**config.mk**
```make
export PLATFORM = asap7
export DESIGN_NAME = run_length_detector
export DESIGN_NICKNAME = d
export VERILOG_FILES = /design/src/rtl/run_det_pkg.sv /design/src/rtl/sat_counter.sv /design/src/rtl/run_length_detector.sv
export SDC_FILE = /design/constraint.sdc
export NUM_CORES = 1
export LEC_CHECK = 0
export ABC_CLOCK_PERIOD_IN_PS = 330
export BUFFER_PORTS_ARGS = -buffer_cell BUFx2_ASAP7_75t_R
export CAP_MARGIN = 20
export CORE_AREA = 1 1 5.1 5.3
export CORNER = BC
export CTS_CLUSTER_DIAMETER = 5
export CTS_CLUSTER_SIZE = 14
export DETAILED_ROUTE_END_ITERATION = 7
export DIE_AREA = 0 0 6.1 6.3
export PLACE_DENSITY = 0.48
export SLEW_MARGIN = 15
export SYNTH_ARGS = -nofsm -noshare
export SYNTH_HDL_FRONTEND = slang
export SYNTH_SLANG_ARGS = --single-unit
```
**constraint.sdc**
```tcl
# times in ps, capacitances in fF
create_clock -name clk -period 330 [get_ports clk]
set_input_delay 49.5 -clock clk [delete_from_list [all_inputs] [get_ports clk]]
set_output_delay 49.5 -clock clk [all_outputs]
set_load 1 [all_outputs]
```
**src/rtl/run_det_pkg.sv**
```systemverilog
// Shared types and the symbol qualifier for run_length_detector.
package run_det_pkg;

    typedef enum logic {
        IDLE = 1'b0,
        RUN  = 1'b1
    } state_e;

    typedef enum logic [1:0] {
        MODE_ANY   = 2'b00,
        MODE_ONES  = 2'b01,
        MODE_ZEROS = 2'b10,
        MODE_BOTH  = 2'b11
    } mode_e;

    // The caller reduces the symbol to all-ones/all-zeros flags so that this
    // function does not depend on the symbol width.
    function automatic logic qual(input logic sym_ones, input logic sym_zeros,
                                  input mode_e sel);
        logic q;
        q = 1'b0;
        case (sel)
            MODE_ANY:   q = 1'b1;
            MODE_ONES:  q = sym_ones;
            MODE_ZEROS: q = sym_zeros;
            MODE_BOTH:  q = sym_ones | sym_zeros;
            default:    q = 1'b0;
        endcase
        return q;
    endfunction

endpackage

```
**src/rtl/sat_counter.sv**
```systemverilog
// Saturating up-counter with synchronous clear and load-to-one.
// Priority: clr, then load1, then inc. Holds at MAX instead of wrapping.
module sat_counter #(
    parameter int unsigned WIDTH = 2,
    parameter int unsigned MAX   = 3
) (
    input  logic             clk,
    input  logic             reset,
    input  logic             clr,
    input  logic             load1,
    input  logic             inc,
    output logic [WIDTH-1:0] count
);

    // Counter register
    always_ff @(posedge clk or posedge reset) begin
        if (reset) begin
            count <= '0;
        end else if (clr) begin
            count <= '0;
        end else if (load1) begin
            count <= WIDTH'(1);
        end else if (inc && (count != WIDTH'(MAX))) begin
            count <= count + WIDTH'(1);
        end
    end

endmodule

```
**src/rtl/run_length_detector.sv**
```systemverilog
// run_length_detector: asserts match while the most recent accepted symbol has
// repeated at least RUN_LEN consecutive accepted cycles and qualifies under mode.
// Optional feature: define RLD_MATCH_CNT_EN to add the 16-bit match_cnt output
// counting rising edges of match.
module run_length_detector
    import run_det_pkg::*;
#(
    parameter  int unsigned DATA_W  = 1,
    parameter  int unsigned RUN_LEN = 3,
    localparam int unsigned CNT_W   = $clog2(RUN_LEN + 1)
) (
    input  logic              clk,
    input  logic              reset,
    input  logic              clear,
    input  logic              in_valid,
    input  logic [DATA_W-1:0] in_data,
    input  logic [1:0]        mode,
    output logic              match,
    output logic [CNT_W-1:0]  run_len,
    output logic [DATA_W-1:0] last_sym
`ifdef RLD_MATCH_CNT_EN
    ,
    output logic [15:0]       match_cnt
`endif
);

    state_e state_q;
    state_e state_d;
    logic   run_load;
    logic   run_inc;
    logic   same_sym;

    assign same_sym = (in_data == last_sym);

    // State register
    always_ff @(posedge clk or posedge reset) begin
        if (reset) begin
            state_q <= IDLE;
        end else begin
            state_q <= state_d;
        end
    end

    // Next state and run-counter controls; clear overrides any accepted symbol
    always_comb begin
        state_d  = state_q;
        run_load = 1'b0;
        run_inc  = 1'b0;
        case (state_q)
            IDLE: begin
                if (in_valid) begin
                    state_d  = RUN;
                    run_load = 1'b1;
                end
            end
            RUN: begin
                if (in_valid) begin
                    if (same_sym) begin
                        run_inc = 1'b1;
                    end else begin
                        run_load = 1'b1;
                    end
                end
            end
            default: state_d = IDLE;
        endcase
        if (clear) begin
            state_d  = IDLE;
            run_load = 1'b0;
            run_inc  = 1'b0;
        end
    end

    // Most recently accepted symbol
    always_ff @(posedge clk or posedge reset) begin
        if (reset) begin
            last_sym <= '0;
        end else if (clear) begin
            last_sym <= '0;
        end else if (in_valid) begin
            last_sym <= in_data;
        end
    end

    sat_counter #(
        .WIDTH (CNT_W),
        .MAX   (RUN_LEN)
    ) u_run_cnt (
        .clk   (clk),
        .reset (reset),
        .clr   (clear),
        .load1 (run_load),
        .inc   (run_inc),
        .count (run_len)
    );

    // Moore decode; mode is applied live so a mode change shows up without an edge
    always_comb begin
        match = (state_q == RUN) && (run_len == CNT_W'(RUN_LEN)) &&
                qual(&last_sym, ~|last_sym, mode_e'(mode));
    end

`ifdef RLD_MATCH_CNT_EN
    logic match_q;

    // Previous match, for rising-edge detection
    always_ff @(posedge clk or posedge reset) begin
        if (reset) begin
            match_q <= 1'b0;
        end else if (clear) begin
            match_q <= 1'b0;
        end else begin
            match_q <= match;
        end
    end

    sat_counter #(
        .WIDTH (16),
        .MAX   (65535)
    ) u_match_cnt (
        .clk   (clk),
        .reset (reset),
        .clr   (clear),
        .load1 (1'b0),
        .inc   (match && !match_q),
        .count (match_cnt)
    );
`endif

endmodule
```
Word level (Yosys, flattened, before mapping)
Cells that the tools add are included.
{"block": "classes", "add_sub_neg": 1, "n_eq_ne": 6, "muxes": 17, "n_bitwise": 1, "n_reduce_logical": 8}
{"cell": "$mux W1", "n": 12}
{"cell": "$eq A2 B2 Y1 const B", "n": 3}
{"cell": "$mux W2", "n": 3}
{"cell": "$logic_and A1 B1 Y1", "n": 3}
{"cell": "$pmux W1 S3", "n": 1}
{"cell": "$reduce_bool A3 Y1", "n": 1}
{"cell": "$add A2 B1 Y2 const B", "n": 1}
{"cell": "$eq A2 B1 Y1 const B", "n": 1}
{"cell": "$logic_not A2 Y1", "n": 1}
{"cell": "$ne A2 B2 Y1 const B", "n": 1}
{"cell": "$pmux W1 S2", "n": 1}
{"cell": "$reduce_bool A2 Y1", "n": 1}
{"cell": "$reduce_or A2 Y1", "n": 1}
{"cell": "$eq A1 B1 Y1", "n": 1}
{"cell": "$logic_not A1 Y1", "n": 1}
{"cell": "$not A1 Y1", "n": 1}
{"block": "totals", "ff_bits": 4, "in_bits": 7, "output_inout_bits": 4, "word_cells": 36}

Depth between registers and ports, before layout
Gate-level depths: netlist (run 1).
{"block": "logic_depth", "ltp_word": 9, "ltp_mapped": 3}

Cells and area by module
Synthesis (run 1) repeated with hierarchy kept, for this count alone.
{"block": "hier_totals", "hier_cells": 34, "hier_area_um2": 3.820}
{"mod": "run_length_detector", "n_inst": 1, "cells_per_inst": 20, "area_each_um2": 2.202}
{"mod": "sat_counter", "n_inst": 1, "cells_per_inst": 14, "area_each_um2": 1.618}

Worst setup path before layout (run 1)
OpenSTA, ideal clock, no wires.
{"block": "synth_path", "path_kind": "reg-to-output", "start": "reg last_sym", "end": "out match", "arrival_time_ps": 100.6, "required_time_ps": 280.5, "path_slack_ps": 179.9, "path_stages_with_launch": 4, "n_path_buf": 0, "path_cell_list": "DFFASRHQNx1 INVx1 OR3x1 AND4x1"}
{"block": "synth_via", "elab_chain_len": 3}
{"item": "start: declaration", "line_no": "run_length_detector.sv:20", "text": "output logic [DATA_W-1:0] last_sym"}
{"item": "start signal: assignment", "line_no": "run_length_detector.sv:81", "text": "last_sym <= in_data;"}
{"item": "$logic_not A1 Y1", "line_no": "run_length_detector.sv:100", "text": "qual(&last_sym, ~|last_sym, mode_e'(mode));"}
{"item": "$pmux W1 S3 (*)", "line_no": "run_det_pkg.sv:22", "text": "case (sel)"}
{"item": "$logic_and A1 B1 Y1 (*)", "line_no": "run_length_detector.sv:99", "text": "match = (state_q == RUN) && (run_len == CNT_W'(RUN_LEN)) &&"}
{"item": "end: declaration", "line_no": "run_length_detector.sv:18", "text": "output logic match,"}
Mark *: on every way between the ends. The rest lies on a longest branch, timed or not.

Worst setup path after layout (run 1)
Same ends and word-level chain as after synthesis.

==> impl_results.md, run 1 <==
- Max incr delay on CP: between 50 and 60 ps
- Period minus WS final: 191 ps
- Simple-gate share of the synthesized area: a little over a fifth
- First-pass iteration count of the detailed router: 2
- Placed Area: between 5 and 6 sq um
- Total CTS buffers: 3
- Pwr Density: approximately 8200 nW/um^2
- Total die area: ~38 sq um
- Unrepaired setup endpoints after global routing: false
- CP delay by family, top: flip-flops
- Slew Viols, Final: 0
- Status: completed
- Largest family of logic cells by synthesized area: simple AND/OR/NAND/NOR gates
- Post-CTS sizing: 0
- Pre-CTS setup slack: 156 ps
- CP required: 281 ps
- Fin crit share: slightly below 60%
- CTS tree: done
- Tot GR Track Use: ~2.4%
- Routability Congestion: approximately 0.46
- M3 routed WL: between 20 and 30 microns
- Final setup fails: 0
- Core ar.: 16.4 sq um
- R2R Setup Slk: roughly 190 ps
- Max-cap violations: 0
- M4 WL: around 7 microns
- Worst IR Drop VDD: about 1.5 mV
- Post CTS Setup Buffer Count: 0
- Leakage Power: ~2.2 nW
- Sink Count: 4
- Syn Area/Cell: between 0.1 and 0.15 sq um
- Yosys warns: 1
- CTS Hold Buffers Added: 0
- Reg clk slew, reported paths: about 6.8 ps
- XOR/XNOR Fraction of Synth Area: roughly 5.2%
- First-pass GRT wire length: about 110 microns
- # diodes: 0
- Die H: between 6 and 7 microns
- CP cell instances: OR3x4 -> AND4x1 -> BUFx2
- Vias in the first global route: about 280
- Slew HR: 87.5%
- Worst Hold Class: input pin to async pin
- Vias per inst: 3.71
- Most frequent cells in the layout: BUFx2 (13), INVx1 (8), DFFASRHQNx1 (4), TIEHIx1 (4), OA211x2 (2)
- Post-Syn Area: 3.34 sq um
- FF+latch count, synth: 4
- CP max FO: 4
- Global route total overflow: 0
- Worst setup margin: ~140 ps
- M2 wire length: 22 microns
- Clk Latency, worst-skew pair: 25 ps
- Cell Rows: 15
- Clock root cell: BUFx2
- Post-synthesis adder-cell area fraction: 0%
- Cell area after layout: 5.29 sq um
- DR DRC count: 0
- Leading cell type in the layout, fill and taps excluded: BUFx2
- Hpwl dp: 57.8 microns
- Synthesis-to-finish area growth: 58.5%
- Critical path class: flip-flop to output pin
- Final Hold Fails: 0
- Worst setup EP type: output pin
- Slowest CP cell: DFFASRHQNx1
- Wire per inst: about 0.89 microns
- Post-synth cell types: 15
- Post-DRT Antenna Nets: 0
- WP data arrival: ~140 ps
- Final Routed Wirelength: 64 microns
- TNS Setup: 0 ps
- Filler cells: 100
- Overall via count from detail_route: between 200 and 300
- Largest net degree at the start of global routing: 5
- Initial core utilization: 20.4%
- IO Count: 11
- CP bufs+invs: 1
- Max Clk Rate: 5230 MHz
- Max clock buf depth: 2
- Layout Skew: 0.662 ps
- Initial drt markers: 1
- Sequential area share after synthesis: between 40% and 50%
- Worst-margin pin slew: 39.9 ps
- Chip width: approximately 6.1 microns
- Final net count: between 50 and 60
- Syn Inst Count: 26
- Fraction of layout cells with a size suffix above 1: about two fifths
- Compound-gate portion of the synthesized area: between 15 and 20%
- IO Port Bufs: 10
- H-tree levels: 1
- Critical path launch point type: flip-flop
[final timing paths]
kind | start | end | depth (start not counted)
worst max-delay path | last_sym | match | 3
worst min-delay path | reset | state_q | 2
worst max register to register | last_sym | u_run_cnt.count[0] | 3
worst min register to register | state_q | state_q | 1
max in group asynchronous | reset | last_sym | 2
min in group clk | clear | state_q | 2
[kinds of logic after synthesis]
family / after synthesis
buf+inv: 8
compound gates: 5
other cells: 1
xor+xnor: 1
flops: 4
simple gates: 7
[synthesized netlist by cell type]
| library cell | instances | area, sq um |
|---|---|---|
| DFFASRHQNx1 | 4 | 1.52 |
| TIEHIx1 | 1 | 0.0437 |
| NOR2x1 | 1 | 0.0875 |
| OA211x2 | 2 | 0.233 |
| OR3x1 | 1 | 0.0875 |
| AND3x1 | 1 | 0.0875 |
| AOI21x1 | 1 | 0.117 |
| OAI21x1 | 1 | 0.117 |
| OR3x4 | 1 | 0.131 |
| NAND2x1 | 1 | 0.0875 |
| AND4x1 | 1 | 0.102 |
| XNOR2x1 | 1 | 0.175 |
| AO21x1 | 1 | 0.0875 |
| INVx1 | 8 | 0.350 |
| OR5x1 | 1 | 0.117 |
[power by group]
group	switching, W	total, W	internal, W
sequential	0.00000142	0.0000156	0.0000141
clock	0.00000678	0.0000187	0.0000119
combinational	0.00000465	0.00000938	0.00000473
[sequential cells by signal (all words and copies together) (netlist names)]
| signal | flops |
|---|---|
| last_sym | 1 |
| state_q | 1 |
| u_run_cnt.count | 2 |
[stage by stage]
step	util (%)	power [W]	hold WS, ps	instances
after floorplan	-	0.0000213	43.5	29
after global placement	30.9	0.0000251	49.0	69
after detailed placement	30.9	0.0000252	48.7	69
after CTS	32.3	0.0000440	27.8	72
after global routing	32.3	0.0000451	29.1	72
final	32.3	0.0000437	27.8	72
[layer usage]
metal	up-vias	part of all wire [%]	global-route usage, %
M7	-	0	0
M6	0	0	0
M5	0	6.3	2.39
M4	6	11	1.15
M3	17	45	4.48
M2	134	34	3.91
M1	110	-	-
[worst reg2reg max path, stage by stage (launching register included)]
cell,delay [ps]
DFFASRHQNx1,53
XNOR2x1,25
OR5x1,33
OA211x2,27
[layout make-up]
type                    count  area, sq um  share of cell area [%]
tie cells                   4        0.175                    3.31
clock buffers               3        0.219                    4.13
repair buffers             10        0.729                    13.8
inverters                   8        0.350                    6.61
multi-input cells          13         1.43                    27.0
flip-flops and latches      4         1.52                    28.7
well taps                  30        0.875                    16.5
Power figures use the tool's default switching activity.
==> run 2, diff against run 1 <==
Settings changed: ABC_AREA set to 1, ABC_CLOCK_PERIOD_IN_PS 330 to 200, PLACE_DENSITY 0.48 to 0.57.
Clock period 330 ps to 200 ps, I/O delays scaled along.
==> run 2 against run 1 <==
Design area grew 23%. Final cell count is 15% higher. Largest cell class is now multi-input combinational cells. Utilization increased by 7.5 points. Critical path type unchanged. Clock skew is 0.25 ps lower. First-iteration DRC count unchanged.
==> impl_results.md, run 2 <==
- Status: completed
- Hpwl dp: around 69 microns
- CP delay by family, top: flip-flops
- Yosys top cell area share: between 30% and 40%
- Chip width: 6.10 microns
- Final net count: 62
- Post-Syn Area: 4.71 sq um
- M3 routed WL: ~32 microns
- Power consumption: roughly 0.000094 W
- Final Util: between 30% and 40%
- Placed Area: roughly 6.3 sq um
- Post-CTS sizing: 0
- Simple-gate share of the synthesized area: a little over a fifth
- Final setup fails: 0
- IO Port Bufs: 10
- Final Routed Wirelength: roughly 77 microns
- Period minus WS final: 175 ps
- Largest cells by area after synthesis: DFFASRHQNx1 (32%), OAI21x1 (12%), NAND2x1 (9.3%)
- Yosys warns: 1
- IO Count: 11
- M4 WL: 9 microns
- XOR/XNOR Fraction of Synth Area: under 10%
- Syn Inst Count: 38
- Syn Area/Cell: about 0.12 sq um
- First-pass GRT wire length: 141 microns
- M2 wire length: roughly 31 microns
- WP data arrival: about 150 ps
- Largest family of logic cells by synthesized area: compound AO/OA/AOI/OAI gates
- TNS Setup: 0 ps
- Top-count cell post-synth: INVx1
- Most frequent cells in the layout: BUFx2 (13), INVx1 (6), NOR2x1 (5), NAND2x1 (5), OAI21x1 (5)
- Fin crit share: a little under 90%
- Post-DRT Antenna Nets: 0
- Leakage Power: 2.84 nW
- Critical path class: flip-flop to output pin
- H-tree levels: 1
- Total die area: between 30 and 40 sq um
- CP max FO: 6
- Max clock buf depth: 2
- Slew Viols, Final: 0
- Clock root cell: BUFx2
- Max incr delay on CP: ~60 ps
- Synth Flop Type: DFFASRHQNx1
- CTS Hold Buffers Added: 0
- Vias per inst: ~4.3
- Cell Rows: 15
- Most flops, register: u_run_cnt.count
- Max Clk Rate: about 5700 MHz
- Post CTS Setup Buffer Count: 0
- Post-synthesis adder-cell area fraction: 0%
- Post-synth cell types: 15
- Final Hold Fails: 0
- Clk Latency, worst-skew pair: around 24 ps
- Top flop regs: u_run_cnt.count x2, last_sym x1, state_q x1
- Worst Hold Class: input pin to async pin
- CP cell instances: OA21x2 -> OA211x2 -> BUFx2
- Overall via count from detail_route: roughly 350
- Layout Skew: about 0.42 ps
- Initial drt markers: 1
- Worst-margin pin slew: 49.6 ps
- Area of the multi-input gates: around 2.7 sq um
- Worst setup EP type: output pin
- Slew HR: 84.5%
- Seq. cell area: around 1.5 sq um
- Max-cap violations: 0
- Routability Congestion: approximately 0.46
- Global route total overflow: 0
- Fraction of layout cells with a size suffix above 1: about a third
- CP bufs+invs: 1
- Largest net degree at the start of global routing: 7
- Total CTS buffers: 3
- Biggest area consumer among synthesized cells: DFFASRHQNx1
- Hold slack: 8.00 ps
- DR DRC count: 0
- Vias in the first global route: approximately 350
- Synthesis-to-finish area growth: 38.4%
- Max reg flops: 2
- CTS tree: done
- Leading cell type in the layout, fill and taps excluded: BUFx2
- Slowest CP cell: DFFASRHQNx1
- Cell area after layout: approximately 6.5 sq um
- FF+latch count, synth: 4
- Synth top cells by count: INVx1 (6), NAND2x1 (5), NOR2x1 (5), OAI21x1 (5), DFFASRHQNx1 (4)
- Worst IR Drop VDD: ~2.8 mV
- Wire per inst: a little over 0.9 microns
- R2R Setup Slk: 57 ps
- CP required: about 170 ps
- Tot GR Track Use: ~2.9%
- Sink Count: 4
- Initial core utilization: between 20 and 30%
- Filler cells: 89
- Core ar.: about 16 sq um
- FFs w/ async S/R, synth: between 90% and 100%
- First-pass iteration count of the detailed router: 2
- Pwr Density: between 10000 and 15000 nW/um^2
- Compound-gate portion of the synthesized area: 28.2%
- Die H: between 6 and 7 microns
- Highest routing layer actually used: M5
- Unrepaired setup endpoints after global routing: false
- Critical path launch point type: flip-flop
- # diodes: 0
- Sequential area share after synthesis: approximately a third
- Reg clk slew, reported paths: between 7 and 8 ps
==> run 2: area by class of cell <==
cell class / instances / area share, %
Sequential cell: 4 / 23.3
Inverter: 7 / 4.92
Tap cell: 30 / 13.4
Timing Repair Buffer: 10 / 11.2
Tie cell: 4 / 2.68
Clock buffer: 3 / 3.36
Multi-Input combinational cell: 25 / 41.2
==> run 2: kinds of logic after synthesis <==
| kind of cell | Yosys count |
|---|---|
| xor gates and xnor gates | 2 |
| other | 1 |
| DFF | 4 |
| buffers and inverters | 8 |
| AOI/OAI and AO/OA | 12 |
| and+or+nand+nor | 11 |
==> run 2: per-layer routing <==
| layer | up-vias | global-route usage, % |
|---|---|---|
| M7 | - | 0 |
| M6 | 0 | 0 |
| M5 | 0 | 1.85 |
| M4 | 5 | 1.61 |
| M3 | 19 | 4.48 |
| M2 | 187 | 6.45 |
| M1 | 142 | - |
==> run 2: path summary, 6_finish.rpt <==
kind	from	endpoint	cells past startpoint
max	last_sym	match	3
min	reset	u_run_cnt.count[1]	2
max reg2reg	last_sym	u_run_cnt.count[0]	4
min reg2reg	state_q	u_run_cnt.count[1]	3
max in group asynchronous	reset	last_sym	2
min in group clk	in_valid	state_q	2
==> run 2: worst reg2reg max path, stage by stage, from the launching register on <==
cell and delay [ps]:
DFFASRHQNx1 59, XNOR2x1 27, OAI21x1 24, NAND2x1 12, OAI21x1 7
==> run 2: per-stage QoR <==
step                worst slack, ps  std cells
detailed placement             51.2         80
finish                         24.7         83
floorplan                      72.1         41
global placement               52.3         80
CTS                            24.3         83
global route                   21.5         83
==> run 2: where the power goes <==
group | internal [W] | total (W) | switching, W
Sequential | 0.0000269 | 0.0000327 | 0.00000577
Clock | 0.0000197 | 0.0000312 | 0.0000115
Combinational | 0.0000134 | 0.0000303 | 0.0000169
Total | 0.0000600 | 0.0000942 | 0.0000341
==> run 3, diff against run 2 <==
Settings changed: REMOVE_ABC_BUFFERS set to 1.
==> run 3 against run 2 <==
Design area did not move. Utilization did not move. Setup slack barely moved. Count of clock-buffer cells in the layout did not move. Final cell count did not move. First-iteration DRC count fell by 100%. Combinational power barely moved. Via count fell by 7.1%. Clock skew barely moved.
==> impl_results.md, run 3 (same netlist as run 2, synthesis figures left out) <==
- Status: completed
- Leading cell type in the layout, fill and taps excluded: BUFx2
- Worst IR Drop VDD: 3.15 mV
- Crit Reg-Reg Endpoint: u_run_cnt.count[0]
- Worst setup EP type: output pin
- CTS tree: done
- Reg clk slew, reported paths: between 7 and 8 ps
- Cell Rows: 15
- First-pass GRT wire length: 133 microns
- Final setup fails: 0
- Overall via count from detail_route: 328
- Slew HR: a little over four fifths
- CTS Hold Buffers Added: 0
- Clk Latency, worst-skew pair: about 25 ps
- Critical path origin: last_sym
- Worst r2r src: last_sym
- Max Clk Rate: between 5000 and 6000 MHz
- Synthesis-to-finish area growth: 38.4%
- Leakage Power: between 2 and 3 nW
- Critical Path End: match
- IO Port Bufs: 10
- Wire per inst: approximately 0.89 microns
- Core ar.: 16.4 sq um
- CP max FO: 6
- Most frequent cells in the layout: BUFx2 (13), INVx1 (6), NOR2x1 (5), NAND2x1 (5), OAI21x1 (5)
- H-tree levels: 1
- CP required: about 170 ps
- Vias per inst: 3.95
- TNS Setup: 0 ps
- Tot GR Track Use: between 2 and 3%
- Die H: around 6.3 microns
- Top flop regs: u_run_cnt.count x2, last_sym x1, state_q x1
- Most flops, register: u_run_cnt.count
- Post-CTS sizing: 0
- Final Hold Fails: 0
- Worst-margin pin slew: between 40 and 50 ps
- Final Util: between 30 and 40%
- R2R depth: 4
- Clock root cell: BUFx2
- DR DRC count: 0
- Total die area: 38.4 sq um
- # diodes: 0
- Max clock buf depth: 2
- Chip width: 6.10 microns
- Worst Hold Class: input pin to async pin
- Critical path launch point type: flip-flop
- Final Routed Wirelength: ~74 microns
- Critical path class: flip-flop to output pin
- First-pass iteration count of the detailed router: 1
- Slew Viols, Final: 0
- Initial drt markers: 0
- Sink Count: 4
- Post-DRT Antenna Nets: 0
- Initial core utilization: between 20 and 30%
- Pwr Density: approximately 14000 nW/um^2
- Layout Skew: 0.445 ps
- Period minus WS final: around 180 ps
- Global route total overflow: 0
- Largest net degree at the start of global routing: 7
- Max-cap violations: 0
- Vias in the first global route: 351
- Final net count: 62
- Fraction of layout cells with a size suffix above 1: between 30 and 40%
- Routability Congestion: 0.457
- Max reg flops: 2
- Unrepaired setup endpoints after global routing: false
- Total CTS buffers: 3
- IO Count: 11
- R2R Setup Slk: roughly 57 ps
- WP data arrival: ~150 ps
- Post CTS Setup Buffer Count: 0
- Hpwl dp: about 69 microns
- Fin crit share: ~88%
-- run 3: cell counts in the layout (fill, tap and decap cells not counted) --
No cell type changed its count.
-- run 3: per-layer routing --
metal | global-route usage (%) | routed length (microns) | vias to the layer above
M7 | 0 | 0 | -
M6 | 0 | 0 | 0
M5 | 2.61 | 6 | 0
M4 | 1.49 | 8 | 6
M3 | 4.48 | 31 | 17
M2 | 5.75 | 27 | 162
M1 | - | - | 143
-- run 3: through the flow --
stage | setup slack (ps) | power (W) | area, sq um | hold slack (ps) | std cells
2_1_floorplan | 62.3 | 0.0000542 | 4.69 | 25.3 | 40
3_3_place_gp | 52.2 | 0.0000634 | 6.30 | 39.1 | 80
3_5_place_dp | 51.5 | 0.0000634 | 6.30 | 39.1 | 80
4_1_cts | 24.4 | 0.0000950 | 6.52 | 8.26 | 83
5_1_grt | 21.2 | 0.0000977 | 6.52 | 8.75 | 83
6_report | 24.7 | 0.0000943 | 6.52 | 7.57 | 83
-- run 3: worst max-delay path, stage by stage, from the launching register on --
cell,delay (ps)
DFFASRHQNx1,59
OA21x2,25
OA211x2,21
BUFx2,14
-- run 3: final cells by class --
type | count | area [sq um]
tie | 4 | 0.175
fill | 95 | 9.89
clock buffer | 3 | 0.219
tap | 30 | 0.875
timing repair buffer | 10 | 0.729
inverter | 7 | 0.321
multi-input combinational | 25 | 2.68
sequential | 4 | 1.52
-- run 3: worst min path at each step --
stage          start                 end  slack [ps]  cells after the start
6_report       reset  u_run_cnt.count[1]           8                      2
5_1_grt        reset  u_run_cnt.count[1]           9                      2
4_1_cts        reset  u_run_cnt.count[1]           8                      2
3_5_place_dp   reset  u_run_cnt.count[1]          39                      2
3_3_place_gp   reset  u_run_cnt.count[1]          39                      2
2_1_floorplan  reset            last_sym          25                      1
-- run 3: where the power goes --
part | switching, W | internal, W
Clock | 0.0000118 | 0.0000197
Combinational | 0.0000167 | 0.0000134
Sequential | 0.00000577 | 0.0000269
Total | 0.0000343 | 0.0000600
